File: config.mk
export PLATFORM = asap7
export DESIGN_NAME = fpu_issue
export DESIGN_NICKNAME = d
export VERILOG_FILES = /design/src/rtl/fpu_issue.sv
export SDC_FILE = /design/constraint.sdc
export NUM_CORES = 1
export LEC_CHECK = 0
export BUFFER_PORTS_ARGS = -buffer_cell BUFx4_ASAP7_75t_R
export CELL_PAD_IN_SITES_DETAIL_PLACEMENT = 2
export CELL_PAD_IN_SITES_GLOBAL_PLACEMENT = 2
export CORE_MARGIN = 1
export CORE_UTILIZATION = 28
export CORNER = BC
export CTS_BUF_LIST = BUFx8_ASAP7_75t_R
export DETAILED_ROUTE_END_ITERATION = 6
export PLACE_DENSITY = 0.87
export SYNTH_ARGS = -nofsm -noshare
export SYNTH_HDL_FRONTEND = slang
export SYNTH_SLANG_ARGS = --single-unit
File: constraint.sdc
# times in ps, capacitances in fF
create_clock -name clk -period 152 [get_ports clk]
set_input_delay 15.2 -clock clk [delete_from_list [all_inputs] [get_ports clk]]
set_output_delay 15.2 -clock clk [all_outputs]
set_load 0.5 [all_outputs]
File: src/rtl/fpu_issue.sv
// ---------------------------------------------------------------------------
// fpu_issue : single-outstanding issue/writeback controller in front of fpu
// Revision  : 1.0
// ---------------------------------------------------------------------------
`default_nettype none

module fpu_issue #(
  parameter logic [3:0] IDLE_OP = 4'b1111,
  parameter int         TIMEOUT = 15
) (
  input  logic        clk,
  input  logic        rst,
  input  logic        req_valid,
  output logic        req_ready,
  input  logic [3:0]  req_op,
  input  logic [31:0] req_src0,
  input  logic [31:0] req_src1,
  input  logic [4:0]  req_rd,
  output logic [3:0]  fpu_op,
  output logic [31:0] fpu_src0,
  output logic [31:0] fpu_src1,
  input  logic [31:0] fpu_result,
  input  logic        fpu_fin,
  output logic        wb_valid,
  input  logic        wb_ready,
  output logic [31:0] wb_data,
  output logic [4:0]  wb_rd,
  output logic        wb_to_int,
  output logic        wb_illegal,
  output logic        wb_timeout,
  output logic        busy
);

  localparam int         CW          = $clog2(TIMEOUT + 1);
  localparam logic [3:0] C_FIRST_ILL = 4'd13;

  typedef enum logic [1:0] {
    S_IDLE = 2'd0,
    S_BUSY = 2'd1,
    S_DONE = 2'd2
  } state_t;

  state_t        state_q, state_d;
  logic [3:0]    op_q, op_d;
  logic [31:0]   src0_q, src0_d;
  logic [31:0]   src1_q, src1_d;
  logic [4:0]    rd_q, rd_d;
  logic [CW-1:0] cnt_q, cnt_d;
  logic [31:0]   data_q, data_d;
  logic          illegal_q, illegal_d;
  logic          timeout_q, timeout_d;

  always_ff @(posedge clk) begin
    if (rst) begin
      state_q   <= S_IDLE;
      op_q      <= IDLE_OP;
      src0_q    <= 32'd0;
      src1_q    <= 32'd0;
      rd_q      <= 5'd0;
      cnt_q     <= '0;
      data_q    <= 32'd0;
      illegal_q <= 1'b0;
      timeout_q <= 1'b0;
    end else begin
      state_q   <= state_d;
      op_q      <= op_d;
      src0_q    <= src0_d;
      src1_q    <= src1_d;
      rd_q      <= rd_d;
      cnt_q     <= cnt_d;
      data_q    <= data_d;
      illegal_q <= illegal_d;
      timeout_q <= timeout_d;
    end
  end

  always_comb begin
    state_d   = state_q;
    op_d      = op_q;
    src0_d    = src0_q;
    src1_d    = src1_q;
    rd_d      = rd_q;
    cnt_d     = cnt_q;
    data_d    = data_q;
    illegal_d = illegal_q;
    timeout_d = timeout_q;
    req_ready = 1'b0;
    fpu_op    = IDLE_OP;

    case (state_q)
      S_IDLE: begin
        req_ready = 1'b1;
      end
      S_BUSY: begin
        fpu_op = op_q;
        cnt_d  = cnt_q + CW'(1);
        if (fpu_fin) begin
          data_d  = fpu_result;
          state_d = S_DONE;
        end else if (cnt_q == CW'(TIMEOUT - 1)) begin
          data_d    = 32'd0;
          timeout_d = 1'b1;
          state_d   = S_DONE;
        end
      end
      S_DONE: begin
        req_ready = wb_ready;
        if (wb_ready) begin
          state_d = S_IDLE;
        end
      end
      default: begin
        state_d = S_IDLE;
      end
    endcase

    // A new request overrides whatever the state logic above decided.
    if (req_valid && req_ready) begin
      op_d      = req_op;
      src0_d    = req_src0;
      src1_d    = req_src1;
      rd_d      = req_rd;
      cnt_d     = '0;
      timeout_d = 1'b0;
      if (req_op >= C_FIRST_ILL) begin
        illegal_d = 1'b1;
        data_d    = 32'd0;
        state_d   = S_DONE;
      end else begin
        illegal_d = 1'b0;
        state_d   = S_BUSY;
      end
    end
  end

  assign fpu_src0   = src0_q;
  assign fpu_src1   = src1_q;
  assign wb_valid   = (state_q == S_DONE);
  assign busy       = (state_q != S_IDLE);
  assign wb_data    = data_q;
  assign wb_rd      = rd_q;
  assign wb_to_int  = (op_q >= 4'd8) && (op_q <= 4'd11);
  assign wb_illegal = illegal_q;
  assign wb_timeout = timeout_q;

endmodule

`default_nettype wire
==> results of run 1 <==
per-layer routing:
metal  share of wire  GRT usage  vias up
M1                 -          -     2546
M2              0.34     0.1649     3566
M4             0.068    0.03628      162
M5             0.056    0.03662        0
M6                 0          0        0
M7                 0          0        -
M3              0.53     0.2146      358
logic make-up after synthesis:
| kind of cell | after synthesis |
|---|---|
| AOI/OAI and AO/OA | 151 |
| xor gates and xnor gates | 2 |
| buffers and inverters | 154 |
| DFF | 113 |
| and+or+nand+nor | 135 |
critical path, delay by kind of cell (launching register included):
family	cells	cell delay, ps
buf+inv	4	51
flops	1	39
simple gates	2	23
final cells by class:
cell class | instances | area, um2 | area share
Clock inverter | 11 | 0.7873 | 0.006813
Sequential cell | 113 | 32.95 | 0.2851
Tap cell | 116 | 3.383 | 0.02927
Clock buffer | 20 | 3.499 | 0.03028
Inverter | 111 | 4.928 | 0.04264
Multi-Input combinational cell | 288 | 29.42 | 0.2546
Timing Repair Buffer | 402 | 40.59 | 0.3512
cell usage after synthesis (all sizes together):
| library cell | n | area share |
|---|---|---|
| AND2 | 7 | 0.0095 |
| AND3 | 34 | 0.042 |
| AO21 | 6 | 0.0075 |
| AOI21 | 1 | 0.0017 |
| AOI211 | 1 | 0.0025 |
| AOI221 | 1 | 0.0029 |
| BUF | 43 | 0.051 |
| DFFHQN | 113 | 0.47 |
| INV | 111 | 0.069 |
| NAND2 | 12 | 0.016 |
| NOR2 | 2 | 0.0025 |
| OA21 | 67 | 0.097 |
| OA211 | 72 | 0.12 |
| OA31 | 1 | 0.0031 |
| OAI21 | 2 | 0.0033 |
| OR2 | 76 | 0.094 |
| OR3 | 1 | 0.0012 |
| OR4 | 2 | 0.0029 |
| OR5 | 1 | 0.0017 |
| XNOR2 | 1 | 0.0023 |
| XOR2 | 1 | 0.0023 |
power breakdown:
| group | total, mW | leakage, nW | switching, mW | internal [mW] |
|---|---|---|---|---|
| registers | 1.27 | 18.2 | 0.0301 | 1.24 |
| logic | 0.950 | 61.7 | 0.334 | 0.616 |
| clock network | 1.11 | 3.57 | 0.488 | 0.623 |
| total | 3.33 | 83.4 | 0.852 | 2.48 |
cells in the final DEF, fill, tap and decap left out:
cell,n
AOI21x1,1
AND2x2,4
AOI211x1,1
INVx2,2
AND3x1,34
OR3x1,1
BUFx2,103
BUFx12f,7
BUFx4,215
OR5x1,1
NOR2x2,1
NAND2x2,5
BUFx3,30
BUFx6f,41
INVx5,1
AO21x1,6
OR2x2,76
OR4x1,2
OAI21x1,2
AOI221x1,1
OA211x2,72
NAND2x1,7
OA31x2,1
OA21x2,67
INVx1,111
BUFx4f,6
NOR2x1,1
AND2x4,3
XNOR2x2,1
INVx3,4
INVx4,4
BUFx8,20
XOR2x2,1
DFFHQNx1,113
what timing repair did:
action | CTS | global route
pin swaps | 16 | 17
hold buffers | 102 | 0
gates cloned | 4 | 16
setup endpoints to repair | 101 | 119
setup buffers | 11 | 14
gates resized for setup | 45 | 58
hold endpoints to repair | 107 | 0
sequential cells by signal (all words and copies together), names as in the netlist:
register and flops:
cnt_q 4, fpu_src0 32, fpu_src1 32, op_q 4, state_q 2, wb_data 32, wb_illegal 1, wb_rd 5
wb_timeout 1
worst max path at each step:
stage               slack (ps)                     from                    end
floorplan                  -17  state_q[0]$_SDFFE_PP0P_  wb_data[0]$_SDFF_PP0_
global placement            -9  state_q[0]$_SDFFE_PP0P_  cnt_q[2]$_SDFFE_PP0P_
detailed placement         -12  state_q[0]$_SDFFE_PP0P_  cnt_q[2]$_SDFFE_PP0P_
CTS                        -26  state_q[0]$_SDFFE_PP0P_              fpu_op[1]
global route               -32  state_q[0]$_SDFFE_PP0P_              fpu_op[1]
finish                     -25  state_q[0]$_SDFFE_PP0P_              fpu_op[1]
through the flow:
| stage | total power [mW] | util | TNS (ps) | hold slack, ps | setup slack (ps) |
|---|---|---|---|---|---|
| floorplan | 1.720 | - | -1316 | 26.28 | -16.73 |
| detailed placement | 2.031 | 0.3887 | -690.1 | 35.48 | -11.73 |
| finish | 3.333 | 0.4664 | -1267 | 2.275 | -25.00 |
| global route | 3.417 | 0.4664 | -1886 | -0.003074 | -31.84 |
| global placement | 2.021 | 0.3887 | -513.1 | 35.71 | -9.363 |
| CTS | 3.233 | 0.4473 | -265.9 | 0.5918 | -25.61 |
==> reports/metrics.cfg, run 1 <==
[run_status]
status = finished with violations
violations = negative setup slack

[timing]
grt_setup_unrepaired = true
layout_setup_ws_ps = -25.00
tightest_slew_ps = 81.86
layout_worst_path_cycle_share = 1.164
finalSetupViolCount = 119
period_needed_ps = 177.0
skew_ps = 3.111
finalMaxSlewViolations = 0
fmax_mhz = 5650
finalHoldViolations = 0
maxSlewHeadroom = 0.7442

[clock_network]
cts-root-buf = BUFx8
cts_made_buffers = 17
h-tree-depth = 4
cts_buffer_depth = 2
clk_latency_ps = 47
cts_tree = built
path_clk_slew_ps = 11
clock_sinks = 113

[final_layout]
fillers = 1589
diodes = 0
nNetsFinal = 1043
area_delta_synth_final_pct = 64.13
final_cell_area_um2 = 115.6
drive_gt1_frac = 0.7026
fin_cells = 1061

[route]
via_count = 6632
dr.first_iter.drc_count = 65
wl_m3_um = 1406
m2_length_um = 909
drt-total-wl_um = 2645
wl_per_cell_um = 2.493
m4WireLength_um = 181
drtAntennaViolNets = 0
drtPass1Iterations = 3
route.detailed.drc = 0
routed_via_density = 6.251

[setup_path]
rrSetupSlack_ps = -22
crit_chain = BUFx3 -> INVx3 -> AND2x4 -> BUFx6f -> NAND2x2 -> BUFx6f
r2r-end = cnt_q[0]$_SDFFE_PP0P_
cp_data_required_time_ps = 137
crit_top_cell = BUFx6f
start_kind = flop
reg2reg_depth = 9
slowest_delay_ps = 39
slowest_stage = DFFHQNx1
critPathMaxFanout = 4
cp-end-kind = primary output
critical_path_class = reg -> out
arrival_ps = 162
r2r_start = state_q[0]$_SDFFE_PP0P_

[yosys]
netlist_instances = 555
synthSimpleGateAreaFrac = 0.1702
synth_cell_types = 26
synth_comb_area_leader = compound AO/OA/AOI/OAI gates
yosys.area_share.adder = 0
synth.ff_latch_count = 113
synth_compound_area_frac = 0.2373
ys_seq_area_frac = 0.4680
syn_nets = 665
synth_xor_area_frac = 0.004556
yosys_warnings = 1
syn_area_per_cell_um2 = 0.1269
synth_area_um2 = 70.41

[power_and_ir_drop]
peakVddDrop_v = 0.008671
power.density_mw_per_mm2 = 28840
p_leak_nw = 83.43

[floorplanning]
die_x_um = 17.86
die_area_um2 = 318.9
ios = 221
dieHeight_um = 17.86
num_rows = 58
initial_core_util = 0.2842
fp.coreArea_um2 = 247.8

[hold_path]
holdCritPathClass = in -> reg
min_from = req_op[2]
holdPathEnd = op_q[2]$_SDFFE_PP1P_
worstHoldPathCells = 3

[placement]
placed_cell_area_um2 = 96.30
dp_cells = 883
port_buffers = 220
place.gp.congestion = 0.5420
hpwl_um = 1562

[job]
max-cap-violations = 0

[global_route]
grt_overflow = 0
grt_usage = 0.09342
grt_pass1_wl_um = 3734
grt_max_degree = 44
grt_pass1_vias = 6758

(Power assumes the default switching activity.)
==> run 2: changes to the inputs <==
Settings changed: CORE_ASPECT_RATIO set to 0.9.
==> reports/metrics.cfg, run 2 (synthesized netlist as in run 1, its figures left out) <==
[timing]
layout_setup_ws_ps = -25.88
fmax_mhz = 5622
tightest_slew_ps = 70.50
finalMaxSlewViolations = 0
finalSetupViolCount = 117
grt_setup_unrepaired = true
skew_ps = 3.366
layout_worst_path_cycle_share = 1.170
finalHoldViolations = 0
maxSlewHeadroom = 0.7797
period_needed_ps = 177.9
tns_ps = -1708

[setup_path]
critPathMaxFanout = 6
rrSetupSlack_ps = -24
r2r_start = state_q[1]$_SDFFE_PP0P_
path_delay_family = buffers and inverters
crit_top_cell = BUFx6f
cp-endpoint = fpu_op[0]
path_buf_inv = 3
start_kind = flop
slowest_stage = DFFHQNx1
reg2reg_depth = 7
cp-end-kind = primary output
arrival_ps = 163
crit_start = state_q[1]$_SDFFE_PP0P_
crit_cells = 5
crit_chain = BUFx6f -> BUFx6f -> AND2x4 -> NAND2x2 -> BUFx6f
slowest_delay_ps = 40
critical_path_class = reg -> out
cp_data_required_time_ps = 137
r2r-end = wb_data[30]$_SDFF_PP0_

[route]
dr.first_iter.drc_count = 96
drtAntennaViolNets = 0
drt-total-wl_um = 2520
routed_via_density = 6.264
route.detailed.drc = 0
via_count = 6471
wl_per_cell_um = 2.439
drtPass1Iterations = 3

[final_layout]
multi_input_area_um2 = 29.42
nNetsFinal = 1020
layout_commonest_cell = BUFx4
area_delta_synth_final_pct = 59.10
drive_gt1_frac = 0.6988
diodes = 0
regArea_um2 = 32.95
post-route-util = 0.4521
fillers = 1623
layout_common_cells = 216 x BUFx4, 113 x DFFHQNx1, 108 x INVx1, 102 x BUFx2, 76 x OR2x2

[power_and_ir_drop]
clockPowerShare = 0.330
p_sw_mw = 0.8577
p_leak_nw = 80.06
peakVddDrop_v = 0.01200
combPwrFrac = 0.275
seqPwrFrac = 0.395
p_int_mw = 2.365
switching_share = 0.2661
power.density_mw_per_mm2 = 28770

[placement]
place_ws_ps = -9.897
place.gp.congestion = 0.5286
hpwl_um = 1557
port_buffers = 220

[clock_network]
cts_buffer_depth = 2
cts_made_buffers = 17
h-tree-depth = 4
path_clk_slew_ps = 12
cts_tree = built
clk_latency_ps = 47
clock_sinks = 113
cts-root-buf = BUFx8

[floorplanning]
ios = 221
die_x_um = 18.72
initial_core_util = 0.2841
fp.coreArea_um2 = 247.8
dieHeight_um = 17.04
die_area_um2 = 319.0
num_rows = 55

[global_route]
grt_overflow = 0
grt_usage = 0.09298
grt_pass1_wl_um = 3636
grt_max_degree = 44
grt_pass1_vias = 6654

[hold_path]
holdCritPathClass = in -> reg

[job]
max-cap-violations = 0

[run_status]
status = finished with violations
violations = negative setup slack

## run 2: cell count changes in the layout (fill, tap and decap cells not counted), moves of 3 or more
cell	change
INVx1	-3
BUFx6f	-9
BUFx4f	-5
BUFx3	-6
INVx2	+7
BUFx8	-3
BUFx12f	-3
## run 2: repair_timing
item                       in CTS  in global routing
gates cloned                    8                  3
setup endpoints to repair      92                120
setup buffers                  12                  7
hold endpoints to repair      103                  0
pin swaps                      71                 12
gates resized for setup        50                 11
hold buffers                  102                  0
## run 2: layout make-up
type	count	area share
tap	110	0.02863
multi-input combinational	288	0.2627
clock inverter	15	0.01015
timing repair buffer	379	0.3340
clock buffer	17	0.02655
sequential	113	0.2942
inverter	111	0.04386
## run 2: power groups by stage
stage                     registers (mW)  clock network (mW)  logic (mW)
after floorplan                     1.30                   0       0.422
after global placement              1.30                   0       0.721
after detailed placement            1.30                   0       0.727
after CTS                           1.27                1.08       0.862
after global routing                1.28                1.11       0.923
final                               1.27                1.06       0.888
## run 2: worst min path at each step
stage                       startpoint                        end  slack (ps)  cells past startpoint
2_1_floorplan              req_src0[0]   fpu_src0[0]$_SDFFE_PP0P_          26                      1
3_3_place_gp   wb_timeout$_SDFFE_PP0P_    wb_timeout$_SDFFE_PP0P_          36                      1
3_5_place_dp   wb_timeout$_SDFFE_PP0P_    wb_timeout$_SDFFE_PP0P_          36                      1
4_1_cts                      req_op[3]       op_q[3]$_SDFFE_PP1P_           2                      3
5_1_grt                   req_src1[26]  fpu_src1[26]$_SDFFE_PP0P_         0.2                      3
6_report                     req_op[1]       op_q[1]$_SDFFE_PP1P_           4                      3
## run 2: per-stage QoR
stage          hold slack [ps]  total power, mW  cells  cell area (um2)
2_1_floorplan            26.28            1.720    555            70.49
4_1_cts                  2.083            3.208   1025            111.0
3_5_place_dp             36.48            2.029    874            96.10
5_1_grt                 0.2105            3.311   1033            112.0
6_report                 3.587            3.223   1033            112.0
3_3_place_gp             36.18            2.021    874            96.10
## run 2: tightest hold or removal path, cell delays in order
cell and delay [ps]:
BUFx4 16, OR2x2 16, AO21x1 14
## run 2: routing by layer
metal | GRT usage | vias up | wire length [um]
M7 | 0 | - | 0
M6 | 0 | 0 | 0
M5 | 0.03119 | 0 | 153
M4 | 0.03730 | 153 | 193
M3 | 0.2066 | 351 | 1282
M2 | 0.1758 | 3466 | 890
M1 | - | 2501 | -
